<file path="config.mk">
export PLATFORM = ihp-sg13g2
export DESIGN_NAME = dmem_arbiter_flat
export DESIGN_NICKNAME = d
export VERILOG_FILES = /design/src/rtl/dmem_arbiter_if.sv /design/src/rtl/dmem_arbiter.sv /design/src/flat_wrapper.sv
export SDC_FILE = /design/constraint.sdc
export NUM_CORES = 1
export LEC_CHECK = 0
export BUFFER_PORTS_ARGS = -buffer_cell sg13g2_buf_2
export CORE_MARGIN = 20
export CORE_UTILIZATION = 44
export CTS_CLUSTER_DIAMETER = 50
export DETAILED_ROUTE_END_ITERATION = 7
export GPL_TIMING_DRIVEN = 0
export PLACE_DENSITY = 0.75
export SYNTH_ARGS = -nofsm -noshare
export SYNTH_HDL_FRONTEND = slang
export SYNTH_SLANG_ARGS = --single-unit
</file>
<file path="constraint.sdc">
create_clock -name clk -period 1.15 [get_ports clk]
set_clock_uncertainty 0.2 [all_clocks]
set_input_delay 0.345 -clock clk [delete_from_list [all_inputs] [get_ports clk]]
set_output_delay 0.345 -clock clk [all_outputs]
set_load 0.01 [all_outputs]
</file>
<file path="src/rtl/dmem_arbiter_if.sv">
// Bus bundle between the two requesters, the arbiter and DataMemory.
// Latency: n/a (wiring only).
// Backpressure: req is held by a requester until its one-cycle ack.
// Ports:
//   p0_* / p1_*        request/ack/data signals for the CPU port and secondary master
//   mem_*              single-port DataMemory access signals
//   busy               arbiter has an access in flight
// Modports:
//   slave  - the arbiter side
//   master - the requester/memory side (testbench or top level)
interface dmem_arbiter_if #(
   parameter int ADDR_W = 9,
   parameter int DATA_W = 16
);
   logic              p0_req;
   logic              p0_we;
   logic [ADDR_W-1:0] p0_addr;
   logic [DATA_W-1:0] p0_wdata;
   logic [DATA_W-1:0] p0_rdata;
   logic              p0_ack;

   logic              p1_req;
   logic              p1_we;
   logic [ADDR_W-1:0] p1_addr;
   logic [DATA_W-1:0] p1_wdata;
   logic [DATA_W-1:0] p1_rdata;
   logic              p1_ack;

   logic              mem_read_write;
   logic [ADDR_W-1:0] mem_addr;
   logic [DATA_W-1:0] mem_data_out;
   logic [DATA_W-1:0] mem_data_in;
   logic              busy;

   modport slave (
      input  p0_req, p0_we, p0_addr, p0_wdata,
      output p0_rdata, p0_ack,
      input  p1_req, p1_we, p1_addr, p1_wdata,
      output p1_rdata, p1_ack,
      output mem_read_write, mem_addr, mem_data_out,
      input  mem_data_in,
      output busy
   );

   modport master (
      output p0_req, p0_we, p0_addr, p0_wdata,
      input  p0_rdata, p0_ack,
      output p1_req, p1_we, p1_addr, p1_wdata,
      input  p1_rdata, p1_ack,
      input  mem_read_write, mem_addr, mem_data_out,
      output mem_data_in,
      input  busy
   );
endinterface

</file>
<file path="src/rtl/dmem_arbiter.sv">
// Two-port arbiter/sequencer in front of the single-port DataMemory (CPU port 0, loader/DMA port 1).
// Latency: req seen at edge N -> memory access in cycle N+1 -> ack (and read data) in cycle N+2.
// Backpressure: requesters hold req until their 1-cycle ack; a port is masked while completing and in its ack cycle.
// Ports: clk, rst_n (async active-low); bus (dmem_arbiter_if.slave) carrying both request ports,
//        the DataMemory access signals and busy.
// Build option: define DMEM_ARB_RR_EN for round-robin between simultaneous requests;
//        otherwise port 0 has fixed priority.
module dmem_arbiter #(
   parameter int ADDR_W = 9,
   parameter int DATA_W = 16
) (
   input  logic          clk,
   input  logic          rst_n,
   dmem_arbiter_if.slave bus
);

   typedef enum logic {
      S_IDLE   = 1'b0,
      S_ACCESS = 1'b1
   } state_t;

   state_t            r_state;
   state_t            w_state_nxt;

   // Latched winning request; inputs are ignored after grant.
   logic              r_we;
   logic [ADDR_W-1:0] r_addr;
   logic [DATA_W-1:0] r_wdata;
   logic              r_port;

   logic              r_p0_ack;
   logic              r_p1_ack;
   logic [DATA_W-1:0] r_p0_rdata;
   logic [DATA_W-1:0] r_p1_rdata;

`ifdef DMEM_ARB_RR_EN
   logic              r_last_grant;
`endif

   logic              w_elig0;
   logic              w_elig1;
   logic              w_load;
   logic              w_sel;
   logic              w_done;
   logic              w_in_access;

   assign w_in_access = (r_state == S_ACCESS);

   // A port is not eligible in its own ack cycle nor while its access is completing,
   // so a held req becomes a fresh request only after the ack cycle.
   assign w_elig0 = bus.p0_req & ~r_p0_ack & ~(w_in_access & (r_port == 1'b0));
   assign w_elig1 = bus.p1_req & ~r_p1_ack & ~(w_in_access & (r_port == 1'b1));

   always_comb begin
      w_state_nxt = r_state;
      w_load      = 1'b0;
      w_sel       = 1'b0;
      w_done      = 1'b0;
      case (r_state)
         S_IDLE: begin
            if (w_elig0 | w_elig1) begin
               w_load      = 1'b1;
               w_state_nxt = S_ACCESS;
               if (w_elig0 & w_elig1) begin
`ifdef DMEM_ARB_RR_EN
                  w_sel = ~r_last_grant;
`else
                  w_sel = 1'b0;
`endif
               end else begin
                  w_sel = w_elig1;
               end
            end
         end
         S_ACCESS: begin
            w_done = 1'b1;
            // Only the other port can follow back-to-back; the finishing one is masked.
            if (r_port ? w_elig0 : w_elig1) begin
               w_load = 1'b1;
               w_sel  = ~r_port;
            end else begin
               w_state_nxt = S_IDLE;
            end
         end
         default: w_state_nxt = S_IDLE;
      endcase
   end

   always_ff @(posedge clk or negedge rst_n) begin
      if (!rst_n) begin
         r_state      <= S_IDLE;
         r_we         <= 1'b0;
         r_addr       <= '0;
         r_wdata      <= '0;
         r_port       <= 1'b0;
         r_p0_ack     <= 1'b0;
         r_p1_ack     <= 1'b0;
         r_p0_rdata   <= '0;
         r_p1_rdata   <= '0;
`ifdef DMEM_ARB_RR_EN
         r_last_grant <= 1'b1;
`endif
      end else begin
         r_state <= w_state_nxt;
         if (w_load) begin
            r_we         <= w_sel ? bus.p1_we    : bus.p0_we;
            r_addr       <= w_sel ? bus.p1_addr  : bus.p0_addr;
            r_wdata      <= w_sel ? bus.p1_wdata : bus.p0_wdata;
            r_port       <= w_sel;
`ifdef DMEM_ARB_RR_EN
            r_last_grant <= w_sel;
`endif
         end
         r_p0_ack <= w_done & ~r_port;
         r_p1_ack <= w_done &  r_port;
         // Writes leave the port's last read data untouched.
         if (w_done & ~r_we & ~r_port) r_p0_rdata <= bus.mem_data_in;
         if (w_done & ~r_we &  r_port) r_p1_rdata <= bus.mem_data_in;
      end
   end

   // Memory drive is gated by state so reset drops a write immediately.
   assign bus.mem_read_write = w_in_access & r_we;
   assign bus.mem_addr       = w_in_access ? r_addr  : '0;
   assign bus.mem_data_out   = w_in_access ? r_wdata : '0;
   assign bus.busy           = w_in_access;

   assign bus.p0_ack   = r_p0_ack;
   assign bus.p1_ack   = r_p1_ack;
   assign bus.p0_rdata = r_p0_rdata;
   assign bus.p1_rdata = r_p1_rdata;

endmodule

</file>
<file path="src/flat_wrapper.sv">
// flat-port wrapper written by rule: the top's interface ports become plain ports
module dmem_arbiter_flat 
#(
   parameter int ADDR_W = 9,
   parameter int DATA_W = 16
)
  (clk, rst_n, bus_p0_req, bus_p0_we, bus_p0_addr, bus_p0_wdata, bus_p0_rdata, bus_p0_ack, bus_p1_req, bus_p1_we, bus_p1_addr, bus_p1_wdata, bus_p1_rdata, bus_p1_ack, bus_mem_read_write, bus_mem_addr, bus_mem_data_out, bus_mem_data_in, bus_busy);
  dmem_arbiter_if #(.ADDR_W(ADDR_W), .DATA_W(DATA_W)) bus_i ();
  input  logic clk;
  input  logic rst_n;
  input wire logic [$bits(bus_i.p0_req)-1:0] bus_p0_req;
  input wire logic [$bits(bus_i.p0_we)-1:0] bus_p0_we;
  input wire logic [$bits(bus_i.p0_addr)-1:0] bus_p0_addr;
  input wire logic [$bits(bus_i.p0_wdata)-1:0] bus_p0_wdata;
  output wire logic [$bits(bus_i.p0_rdata)-1:0] bus_p0_rdata;
  output wire logic [$bits(bus_i.p0_ack)-1:0] bus_p0_ack;
  input wire logic [$bits(bus_i.p1_req)-1:0] bus_p1_req;
  input wire logic [$bits(bus_i.p1_we)-1:0] bus_p1_we;
  input wire logic [$bits(bus_i.p1_addr)-1:0] bus_p1_addr;
  input wire logic [$bits(bus_i.p1_wdata)-1:0] bus_p1_wdata;
  output wire logic [$bits(bus_i.p1_rdata)-1:0] bus_p1_rdata;
  output wire logic [$bits(bus_i.p1_ack)-1:0] bus_p1_ack;
  output wire logic [$bits(bus_i.mem_read_write)-1:0] bus_mem_read_write;
  output wire logic [$bits(bus_i.mem_addr)-1:0] bus_mem_addr;
  output wire logic [$bits(bus_i.mem_data_out)-1:0] bus_mem_data_out;
  input wire logic [$bits(bus_i.mem_data_in)-1:0] bus_mem_data_in;
  output wire logic [$bits(bus_i.busy)-1:0] bus_busy;
  assign bus_i.p0_req = bus_p0_req;
  assign bus_i.p0_we = bus_p0_we;
  assign bus_i.p0_addr = bus_p0_addr;
  assign bus_i.p0_wdata = bus_p0_wdata;
  assign bus_p0_rdata = bus_i.p0_rdata;
  assign bus_p0_ack = bus_i.p0_ack;
  assign bus_i.p1_req = bus_p1_req;
  assign bus_i.p1_we = bus_p1_we;
  assign bus_i.p1_addr = bus_p1_addr;
  assign bus_i.p1_wdata = bus_p1_wdata;
  assign bus_p1_rdata = bus_i.p1_rdata;
  assign bus_p1_ack = bus_i.p1_ack;
  assign bus_mem_read_write = bus_i.mem_read_write;
  assign bus_mem_addr = bus_i.mem_addr;
  assign bus_mem_data_out = bus_i.mem_data_out;
  assign bus_i.mem_data_in = bus_mem_data_in;
  assign bus_busy = bus_i.busy;
  dmem_arbiter #(.ADDR_W(ADDR_W), .DATA_W(DATA_W)) u_core (.clk(clk), .rst_n(rst_n), .bus(bus_i));
endmodule
</file>
==> run summary, run 1 <==
=======================================================================================
CTS H-tree lvls                                                                       4
Fillers                                                                             347
Setup slack after layout                                                        -389 ps
Yosys warnings                                                                        1
Via count of the routed design                                                    3,330
Number of global-route vias before repair                                         3,224
Kind of cell adding the most delay to the critical path                    buffers and inverters
Commonest cells in the netlist                                             sg13g2_dfrbpq_1 (62), sg13g2_nand3_1 (52), sg13g2_mux2_1 (32), sg13g2_and2_1 (28), sg13g2_nand2_1 (27)
Routed wl Metal3                                                                7.39 mm
GRT Metal3 Usage                                                                  14.5%
Number of iterations in the first detailed-routing pass                               4
Post-synthesis compound-gate area fraction                                        4.80%
Post-synthesis net count                                                            330
Tightest Hold Check Type                                                      in -> reg
Post-synth top area cell                                                   sg13g2_dfrbpq_1
Post-synthesis mux area share                                                     11.1%
Chip Height                                                                      149 um
Post-route fraction of the period consumed by the critical path                    134%
Proportion of synthesized chip area in sequential cells                           58.3%
Max-fanout violation count                                                            1
Dominant combinational cell family by area after synthesis                 simple AND/OR/NAND/NOR gates
Input/output buffers                                                                132
Launch instance of the worst register-to-register path                     u_core.bus.busy$_DFF_PN0_
Inserted Diodes                                                                       0
Worst Min Path Start                                                       bus_p1_addr[2]
Flops & latches, synth                                                               62
Buffer depth of the longest clock path                                                2
Core utilization of the finished layout                                           82.0%
Number of placed instances, taps included                                           419
Status                                                                     complete, but fails checks
Fmax achieved                                                                 0.650 GHz
Area of the core region                                                    11,500 sq um
Count of nets left with antenna violations after detail routing                       0
Share of the synthesized area in the top cell type                                58.3%
Area added between synthesis and finish                                           80.5%
Kind of capture point of the worst setup path                              primary output
Rows                                                                                 28
Cell types with the largest area share after synthesis                     sg13g2_dfrbpq_1 (58%), sg13g2_mux2_1 (11%), sg13g2_nand3_1 (9.0%)
Avg Inst Size Synth                                                          20.2 sq um
Simple-gate portion of the synthesized area                                       19.6%
Number of distinct library cells after synthesis                                     18
Die X                                                                            149 um
Clock insertion delay at the later pin of the skew report                        330 ps
Metal4 capacity usage during global routing                                      0.552%
DRC violations left                                                                   0
Root buffer selected by CTS                                                sg13g2_buf_4
Overall Power                                                                   12.5 mW
Max-slew violation total from the final report                                        0
Slew headroom                                                                     89.8%
Count of pins on the block boundary                                                 133
Final std cells w/o fill                                                            575
Max-capacitance violation count                                                       0
Remaining global-route overflow                                                       0
Final setup violating endpoints                                                     113
Crit path required time                                                          600 ps
Pin count of the biggest net entering global routing                                 17
Worst stage delay on the critical path                                           190 ps
Instance count of the mapped netlist                                                258
Most congested layer reported by global routing                                  Metal2
Final hold viol count                                                                 0
Nature of the critical path startpoint                                        flip-flop
Routability congestion estimate from global placement                             0.591
Ratio of cells with drive above 1 in the final layout                             38.4%
Total die area                                                             22,200 sq um
Cell with the largest stage delay on the worst path                        sg13g2_dfrbpq_2
Violated checks                                                            max-fanout violations, negative setup slack
Metal2 usage in global routing                                                    26.3%
Clock tree from TritonCTS                                                         built
Number of violations reported at the end of detailed-routing iteration 0            340
Power Dens Cells                                                           1330 nW/um^2
Cell-by-cell trace of the critical path                                    buf_8 > buf_16 > buf_16 > buf_16 > and2_1 > buf_2
Setup_tns                                                                    -18,330 ps
Max rail drop VDD                                                             12,400 uV
Critical setup path kind                                                     reg -> out
Top FF cell, synth                                                         sg13g2_dfrbpq_1
Sum of routed wire segments on Metal2                                           10.1 mm
CP max FO                                                                             8
Sinks on the clock net                                                               62
Crit. Startpoint                                                           u_core.bus.busy$_DFF_PN0_
Number of nets in the layout                                                        634
Unrepaired setup endpoints after global routing                                     yes
GR Util All Layers                                                                9.97%
Reg clk slew, reported paths                                                      30 ps
Total Wirelength                                                                18.5 mm
Total standard cell area after synthesis                                     5210 sq um
First-pass GRT wire length                                                      23.7 mm
Starting density of the core                                                      45.4%
Average via count per standard cell                                                5.79
Most used cell, CP                                                         sg13g2_buf_16
Well-tap cell count                                                                   0
Cell with the most instances after synthesis                               sg13g2_dfrbpq_1
Antenna violations before repair                                                      0
XOR/XNOR Fraction of Synth Area                                                      0%
Final HPWL DP                                                                   10.4 mm
Worst path bufs/invs                                                                  5
Time the final worst path needs with I/O delays and setup                       1540 ps
Total CTS buffers                                                                    17
Routed length on Metal4                                                         1.02 mm
Leakage power                                                                    258 nW
Routed length per instance                                                      32.2 um
Data arrival time of the worst path                                              990 ps
Least-Margin Pin Slew                                                            256 ps
=======================================================================================
[power by group]
| group | internal, mW | total [mW] | switching, mW |
|---|---|---|---|
| clock | 1.18 | 1.88 | 0.697 |
| combinational | 3.44 | 5.75 | 2.30 |
| sequential | 4.46 | 4.87 | 0.406 |
[what timing repair did]
action	4_1_cts	5_1_grt
pin swaps	8	19
gates resized for setup	72	44
hold endpoints to repair	37	5
setup buffers	49	27
hold buffers	48	5
endpoints found under the setup margin	114	120
[state kept, by name (all words and copies together) (netlist names)]
| signal | flops |
|---|---|
| u_core.r_addr | 9 |
| u_core.bus.p1_ack | 1 |
| u_core.r_wdata | 16 |
| u_core.r_port | 1 |
| u_core.r_we | 1 |
| u_core.bus.busy | 1 |
| u_core.bus.p0_ack | 1 |
| u_core.bus.p1_rdata | 16 |
| u_core.bus.p0_rdata | 16 |
[final cells by class]
cell class                      count  area (sq um)  area share, %
Clock inverter                      2          10.9          0.116
Multi-Input combinational cell    176          1890           20.0
Buffer                             17           450           4.78
Inverter                            2          10.9          0.116
Timing Repair Buffer              286          3520           37.4
Sequential cell                    62          3050           32.4
Clock buffer                       30           486           5.17
[kinds of logic after synthesis]
kind of cell,count (synthesis)
compound gates,27
flops,62
buf+inv,20
simple gates,117
mux,32
[worst register-to-register path: cells and delay by family, from the launching register on]
family / cells / stage delay [ps]
DFF: 1 / 190
buffers and inverters: 6 / 540
and+or+nand+nor: 3 / 350
[routing by layer]
layer | vias up | part of all wire [%]
Metal1 | 1566 | -
Metal2 | 1602 | 55
Metal3 | 160 | 40
Metal4 | 2 | 5.5
Metal5 | - | 0.032
[placed cells by master (no fill, tap or decap)]
cell,Yosys,layout
sg13g2_buf_8,9,48
sg13g2_buf_2,3,132
sg13g2_nor2_2,3,4
sg13g2_and2_1,28,27
sg13g2_dfrbpq_2,0,8
sg13g2_nand2b_2,1,2
sg13g2_a21oi_2,1,1
sg13g2_nand2_2,0,5
sg13g2_mux2_1,32,32
sg13g2_buf_16,0,13
sg13g2_o21ai_1,26,26
sg13g2_nand2_1,27,22
sg13g2_dlygate4sd3_1,0,53
sg13g2_nor2_1,3,2
sg13g2_buf_4,4,5
sg13g2_dfrbpq_1,62,54
sg13g2_nand3_1,52,52
sg13g2_inv_1,2,4
sg13g2_nor2b_2,1,2
sg13g2_and2_2,0,1
sg13g2_buf_1,2,82
[path summary, 6_finish.rpt]
check	to	cells after the start	slack (ps)
min	u_core.r_addr[2]$_DFFE_PN0P_	3	20
max	bus_mem_addr[5]	6	-390
min in group asynchronous	u_core.bus.p0_rdata[4]$_DFFE_PN0P_	3	370
max in group asynchronous	u_core.r_wdata[7]$_DFFE_PN0P_	4	-10
max reg2reg	u_core.r_addr[6]$_DFFE_PN0P_	9	-260
min reg2reg	u_core.r_addr[2]$_DFFE_PN0P_	2	110
[metrics by stage]
stage          hold WS (ps)  cell area [sq um]  setup slack, ps
4_1_cts               0.422               8730             -384
2_1_floorplan          85.9               5220            -59.3
3_5_place_dp            101               6630             -574
3_3_place_gp           96.6               6420             -398
5_1_grt               -2.14               9410             -452
6_report               16.1               9410             -389
Note: power is estimated with default switching activity, not from simulation.
==> inputs of run 2 (changes only) <==
- CELL_PAD_IN_SITES_DETAIL_PLACEMENT: not set -> 1
- CELL_PAD_IN_SITES_GLOBAL_PLACEMENT: not set -> 2
- CORE_UTILIZATION: 44 -> 29
- PLACE_DENSITY: 0.75 -> 0.76
==> run summary, run 2 (synthesis results as in run 1) <==
=======================================================================================
Count of nets left with antenna violations after detail routing                       0   unchanged
Max-fanout violation count                                                            1   unchanged
Ratio of cells with drive above 1 in the final layout                             44.6%   was 38.4%
Time the final worst path needs with I/O delays and setup                       1560 ps   was 1540 ps
Unrepaired setup endpoints after global routing                                     yes   unchanged
Fillers                                                                           1,052   was 347
Area of all placed cells without fillers                                     9810 sq um   was 9410 sq um
Critical setup path kind                                                     reg -> out   unchanged
Data arrival time of the worst path                                             1010 ps   was 990 ps
Clock tree from TritonCTS                                                         built   unchanged
Inserted Diodes                                                                       0   unchanged
Number of global-route vias before repair                                         3,253   was 3,224
Remaining global-route overflow                                                       0   unchanged
Number of nets in the layout                                                        629   was 634
Crit path required time                                                          600 ps   about the same
Total CTS buffers                                                                    17   unchanged
Input/output buffers                                                                132   unchanged
Count of pins on the block boundary                                                 133   unchanged
Area of the core region                                                    17,100 sq um   was 11,500 sq um
Post-route fraction of the period consumed by the critical path                    135%   was 134%
Commonest cells after routing, fill and taps aside                         sg13g2_buf_2 (123), sg13g2_buf_1 (72), sg13g2_buf_8 (59)   was sg13g2_buf_2 (132), sg13g2_buf_1 (82), sg13g2_dfrbpq_1 (54)
Setup slack after layout                                                        -405 ps   was -389 ps
Least-Margin Pin Slew                                                            250 ps   was 256 ps
Via count of the routed design                                                    2,955   was 3,330
Starting density of the core                                                      30.4%   was 45.4%
Rows                                                                                 34   was 28
GR Util All Layers                                                                7.64%   was 9.97%
Worst Min Path Start                                                       bus_p0_wdata[2]   was bus_p1_addr[2]
Tightest Hold Check Type                                                      in -> reg   unchanged
Fmax achieved                                                                 0.643 GHz   was 0.650 GHz
Root buffer selected by CTS                                                sg13g2_buf_4   unchanged
Final hold viol count                                                                 0   unchanged
Sinks on the clock net                                                               62   unchanged
Violated checks                                                            max-fanout violations, negative setup slack   unchanged
DRC violations left                                                                   0   unchanged
CTS H-tree lvls                                                                       4   unchanged
Clock insertion delay at the later pin of the skew report                        330 ps   about the same
Die X                                                                            174 um   was 149 um
Launch instance of the worst register-to-register path                     u_core.bus.busy$_DFF_PN0_   unchanged
Buffer depth of the longest clock path                                                2   unchanged
Average via count per standard cell                                                5.18   was 5.79
Final HPWL DP                                                                   11.9 mm   was 10.4 mm
Number of violations reported at the end of detailed-routing iteration 0            105   was 340
First-pass GRT wire length                                                      25.3 mm   was 23.7 mm
Routed length on Metal4                                                          183 um   was 1.02 mm
Final setup violating endpoints                                                     105   was 113
Hold Worst Slack                                                                10.5 ps   was 16.1 ps
Well-tap cell count                                                                   0   unchanged
Max rail drop VDD                                                             14,700 uV   was 12,400 uV
Status                                                                     complete, but fails checks   unchanged
Reg clk slew, reported paths                                                      30 ps   about the same
Area added between synthesis and finish                                           88.1%   was 80.5%
Most frequent standard cell in the layout excluding fill and tap cells     sg13g2_buf_2   unchanged
CP max FO                                                                             5   was 8
Leakage power                                                                    526 nW   was 258 nW
Sum of routed wire segments on Metal2                                           10.4 mm   was 10.1 mm
Power Dens Cells                                                           1340 nW/um^2   was 1330 nW/um^2
Min-Delay Path Depth                                                                  3   unchanged
Total die area                                                             30,300 sq um   was 22,200 sq um
Crit. Startpoint                                                           u_core.bus.busy$_DFF_PN0_   unchanged
Max-capacitance violation count                                                       0   unchanged
Post-Place Cell Area                                                         6640 sq um   was 6630 sq um
Total Wirelength                                                                18.7 mm   was 18.5 mm
Number of iterations in the first detailed-routing pass                               4   unchanged
Routed length per instance                                                      32.8 um   was 32.2 um
Overall Power                                                                   13.1 mW   was 12.5 mW
Logic depth of the worst register-to-register path                                    9   unchanged
Max-slew violation total from the final report                                        0   unchanged
Routability congestion estimate from global placement                             0.587   was 0.591
Antenna violations before repair                                                      0   unchanged
Pin count of the biggest net entering global routing                                 17   unchanged
Nature of the critical path startpoint                                        flip-flop   unchanged
Chip Height                                                                      174 um   was 149 um
Kind of capture point of the worst setup path                              primary output   unchanged
Slew headroom                                                                     90.0%   was 89.8%
Routed wl Metal3                                                                8.10 mm   was 7.39 mm
=======================================================================================
[run 2: metrics by stage]
stage          std cells  utilization, %  TNS [ps]  setup WS [ps]
2_1_floorplan        258               -     -1140          -59.3
3_3_place_gp         390            37.4    -35940           -428
3_5_place_dp         420            38.7    -44760           -596
4_1_cts              537            52.2    -12620           -406
5_1_grt              570            57.2    -23330           -445
6_report             570            57.2    -17720           -405
[run 2: per-layer routing]
metal / GRT usage [%] / part of all wire [%] / up-vias
Metal1: - / - / 1557
Metal2: 19.2 / 56 / 1373
Metal5: 0 / 0 / -
Metal3: 12.2 / 43 / 25
Metal4: 0 / 0.98 / 0
[run 2: worst paths after layout]
kind | endpoint | slack (ps)
worst max-delay path | bus_mem_read_write | -410
worst min-delay path | u_core.r_wdata[2]$_DFFE_PN0P_ | 10
worst max register to register | u_core.bus.p0_rdata[14]$_DFFE_PN0P_ | -200
worst min register to register | u_core.r_addr[1]$_DFFE_PN0P_ | 110
max in group asynchronous | u_core.bus.p0_rdata[13]$_DFFE_PN0P_ | 60
min in group asynchronous | u_core.bus.p0_rdata[0]$_DFFE_PN0P_ | 320
[run 2: cell type report]
type                            count  area [sq um]  share of cell area [%]
Clock inverter                      2          10.9                   0.111
Clock buffer                       30           486                    4.96
Inverter                            2          10.9                   0.111
Multi-Input combinational cell    176          1930                    19.7
Sequential cell                    62          3070                    31.3
Timing Repair Buffer              281          3770                    38.5
Buffer                             17           523                    5.33
[run 2: repair_timing]
item | 4_1_cts | 5_1_grt
endpoints found under the setup margin | 139 | 155
endpoints found under the hold margin | 32 | 9
hold buffers | 41 | 8
gates resized for setup | 105 | 69
setup buffers | 47 | 26
pin swaps | 18 | 49
[run 2: where the power goes]
| group | switching, mW | internal [mW] |
|---|---|---|
| combinational | 2.31 | 3.96 |
| clock | 0.723 | 1.18 |
| sequential | 0.433 | 4.49 |
| total | 3.47 | 9.63 |
[run 2: critical path, cell delays in order, from the launching register on]
cell	delay, ps
sg13g2_dfrbpq_2	200
sg13g2_buf_8	80
sg13g2_buf_16	70
sg13g2_buf_2	90
sg13g2_buf_8	80
sg13g2_and2_1	80
sg13g2_buf_2	90
==> inputs of run 3 (changes only) <==
--- a/constraint.sdc
+++ b/constraint.sdc
@@ -4,2 +4,2 @@
 set_output_delay 0.345 -clock clk [all_outputs]
-set_load 0.01 [all_outputs]
+set_load 0.02 [all_outputs]
==> run summary, run 3 (synthesis results as in run 1) <==
=======================================================================================
Count of nets left with antenna violations after detail routing                       0   unchanged
Least-Margin Pin Slew                                                            247 ps   was 250 ps
Clock insertion delay at the later pin of the skew report                        330 ps   about the same
Tightest Hold Check Type                                                      in -> reg   unchanged
Number of global-route vias before repair                                         3,295   was 3,253
Time the final worst path needs with I/O delays and setup                       1560 ps   about the same
Part of the power in registers                                                    35.7%   was 37.6%
Max-fanout violation count                                                            1   unchanged
Final hold viol count                                                                 0   unchanged
Pin count of the biggest net entering global routing                                 17   unchanged
Chip Height                                                                      174 um   unchanged
Final setup violating endpoints                                                     124   was 105
Rows                                                                                 34   unchanged
First-pass GRT wire length                                                      26.2 mm   was 25.3 mm
Reg clk slew, reported paths                                                      30 ps   about the same
Data arrival time of the worst path                                             1020 ps   was 1010 ps
Setup slack after layout                                                        -413 ps   was -405 ps
Total Wirelength                                                                19.6 mm   was 18.7 mm
Die X                                                                            174 um   unchanged
Leakage power                                                                    520 nW   was 526 nW
Inserted Diodes                                                                       0   unchanged
Unrepaired setup endpoints after global routing                                     yes   unchanged
Area added between synthesis and finish                                           95.2%   was 88.1%
Area of the core region                                                    17,100 sq um   unchanged
Commonest cells after routing, fill and taps aside                         sg13g2_buf_2 (95), sg13g2_buf_8 (81), sg13g2_buf_1 (73)   was sg13g2_buf_2 (123), sg13g2_buf_1 (72), sg13g2_buf_8 (59)
Max-slew violation total from the final report                                        0   unchanged
Via count of the routed design                                                    3,054   was 2,955
Routed length per instance                                                      34.6 um   was 32.8 um
Nature of the critical path startpoint                                        flip-flop   unchanged
Overall Power                                                                   14.2 mW   was 13.1 mW
Final HPWL DP                                                                   11.9 mm   unchanged
Part of the power in the clock network                                            13.5%   was 14.5%
Max rail drop VDD                                                             11,500 uV   was 14,700 uV
GR Util All Layers                                                                7.98%   was 7.64%
Number of iterations in the first detailed-routing pass                               4   unchanged
Core utilization of the finished layout                                           59.3%   was 57.2%
Total CTS buffers                                                                    17   unchanged
Fmax achieved                                                                 0.640 GHz   was 0.643 GHz
Violated checks                                                            max-fanout violations, negative setup slack   unchanged
Crit path required time                                                          600 ps   about the same
Post-route fraction of the period consumed by the critical path                    136%   was 135%
Antenna violations before repair                                                      0   unchanged
Buffer depth of the longest clock path                                                2   unchanged
Average via count per standard cell                                                5.38   was 5.18
Status                                                                     complete, but fails checks   unchanged
Input/output buffers                                                                132   unchanged
Slew headroom                                                                     90.1%   was 90.0%
Max-capacitance violation count                                                       0   unchanged
Setup_tns                                                                    -18,710 ps   was -17,720 ps
Clock tree from TritonCTS                                                         built   unchanged
Starting density of the core                                                      30.4%   unchanged
CTS H-tree lvls                                                                       4   unchanged
Critical setup path kind                                                     reg -> out   unchanged
Worst-case setup slack after placement                                          -596 ps   unchanged
CP max FO                                                                             8   was 5
Int Pwr                                                                         10.2 mW   was 9.63 mW
Most frequent standard cell in the layout excluding fill and tap cells     sg13g2_buf_2   unchanged
Well-tap cell count                                                                   0   unchanged
Number of nets in the layout                                                        627   was 629
Total die area                                                             30,300 sq um   unchanged
Sw power                                                                        3.97 mW   was 3.47 mW
DRC violations left                                                                   0   unchanged
Minimum setup slack among reg-to-reg paths                                      -230 ps   was -200 ps
Root buffer selected by CTS                                                sg13g2_buf_4   unchanged
Part of the total power dissipated in combinational logic                         50.8%   was 47.9%
Sinks on the clock net                                                               62   unchanged
Power Dens Cells                                                           1400 nW/um^2   was 1340 nW/um^2
Remaining global-route overflow                                                       0   unchanged
Switching part of the total                                                       27.9%   was 26.5%
Count of pins on the block boundary                                                 133   unchanged
Kind of capture point of the worst setup path                              primary output   unchanged
Number of violations reported at the end of detailed-routing iteration 0            133   was 105
Routability congestion estimate from global placement                             0.587   unchanged
Ratio of cells with drive above 1 in the final layout                             45.2%   was 44.6%
=======================================================================================
run 3: changes by cell type in the layout (fill, tap and decap cells not counted), moves of 2 or more:
| cell | change |
|---|---|
| sg13g2_nand2_1 | +10 |
| sg13g2_and2_2 | +3 |
| sg13g2_nand2_2 | -10 |
| sg13g2_and2_1 | -3 |
| sg13g2_buf_2 | -28 |
| sg13g2_buf_16 | +2 |
| sg13g2_dfrbpq_2 | +15 |
| sg13g2_dfrbpq_1 | -15 |
| sg13g2_buf_8 | +22 |
run 3: area by class of cell:
class	instances	area [sq um]
Buffer	17	544
Sequential cell	62	3100
Clock inverter	2	10.9
Fill cell	1012	6970
Clock buffer	30	486
Inverter	2	10.9
Multi-Input combinational cell	176	1900
Timing Repair Buffer	279	4130
run 3: routing by layer:
| layer | global-route usage, % | wire length [um] | vias up |
|---|---|---|---|
| Metal5 | 0 | 0 | - |
| Metal3 | 12.7 | 8420 | 67 |
| Metal1 | - | - | 1546 |
| Metal4 | 0.357 | 551 | 0 |
| Metal2 | 19.7 | 10700 | 1441 |
run 3: power groups by stage:
stage | sequential [mW] | clock (mW) | combinational [mW]
detailed placement | 4.82 | 0 | 3.94
global placement | 4.78 | 0 | 3.78
finish | 5.07 | 1.92 | 7.22
global route | 5.14 | 2.07 | 7.66
floorplan | 5.09 | 0 | 2.05
CTS | 4.99 | 1.92 | 6.58
run 3: worst max-delay path, stage by stage, from the launching register on:
cell and delay (ps):
sg13g2_dfrbpq_2 200, sg13g2_buf_8 80, sg13g2_buf_16 70, sg13g2_buf_16 70, sg13g2_buf_16 70, sg13g2_and2_1 110, sg13g2_buf_8 90
run 3: path summary, 6_finish.rpt:
check                                               start                                   to  depth (start not counted)
max in group asynchronous                           rst_n  u_core.bus.p0_rdata[15]$_DFFE_PN0P_                          5
setup reg to reg                u_core.bus.busy$_DFF_PN0_              u_core.r_we$_DFFE_PN0P_                         10
setup / recovery                u_core.bus.busy$_DFF_PN0_                      bus_mem_addr[2]                          6
hold / removal                           bus_p1_wdata[11]       u_core.r_wdata[11]$_DFFE_PN0P_                          3
min in group asynchronous                           rst_n        u_core.r_wdata[3]$_DFFE_PN0P_                          3
hold reg to reg            u_core.r_wdata[11]$_DFFE_PN0P_       u_core.r_wdata[11]$_DFFE_PN0P_                          2
run 3: timing repair:
item | CTS | global route
setup buffers | 44 | 28
hold buffers | 39 | 11
hold endpoints to repair | 30 | 13
endpoints found under the setup margin | 139 | 131
gates resized for setup | 176 | 28
pin swaps | 22 | 17
run 3: per-stage QoR:
| stage | cell area, sq um | cells | hold slack, ps |
|---|---|---|---|
| 2_1_floorplan | 5220 | 258 | 85.9 |
| 3_3_place_gp | 6420 | 390 | 99.0 |
| 3_5_place_dp | 6640 | 420 | 104 |
| 4_1_cts | 9590 | 531 | 0.281 |
| 5_1_grt | 10200 | 568 | -8.73 |
| 6_report | 10200 | 568 | 5.84 |
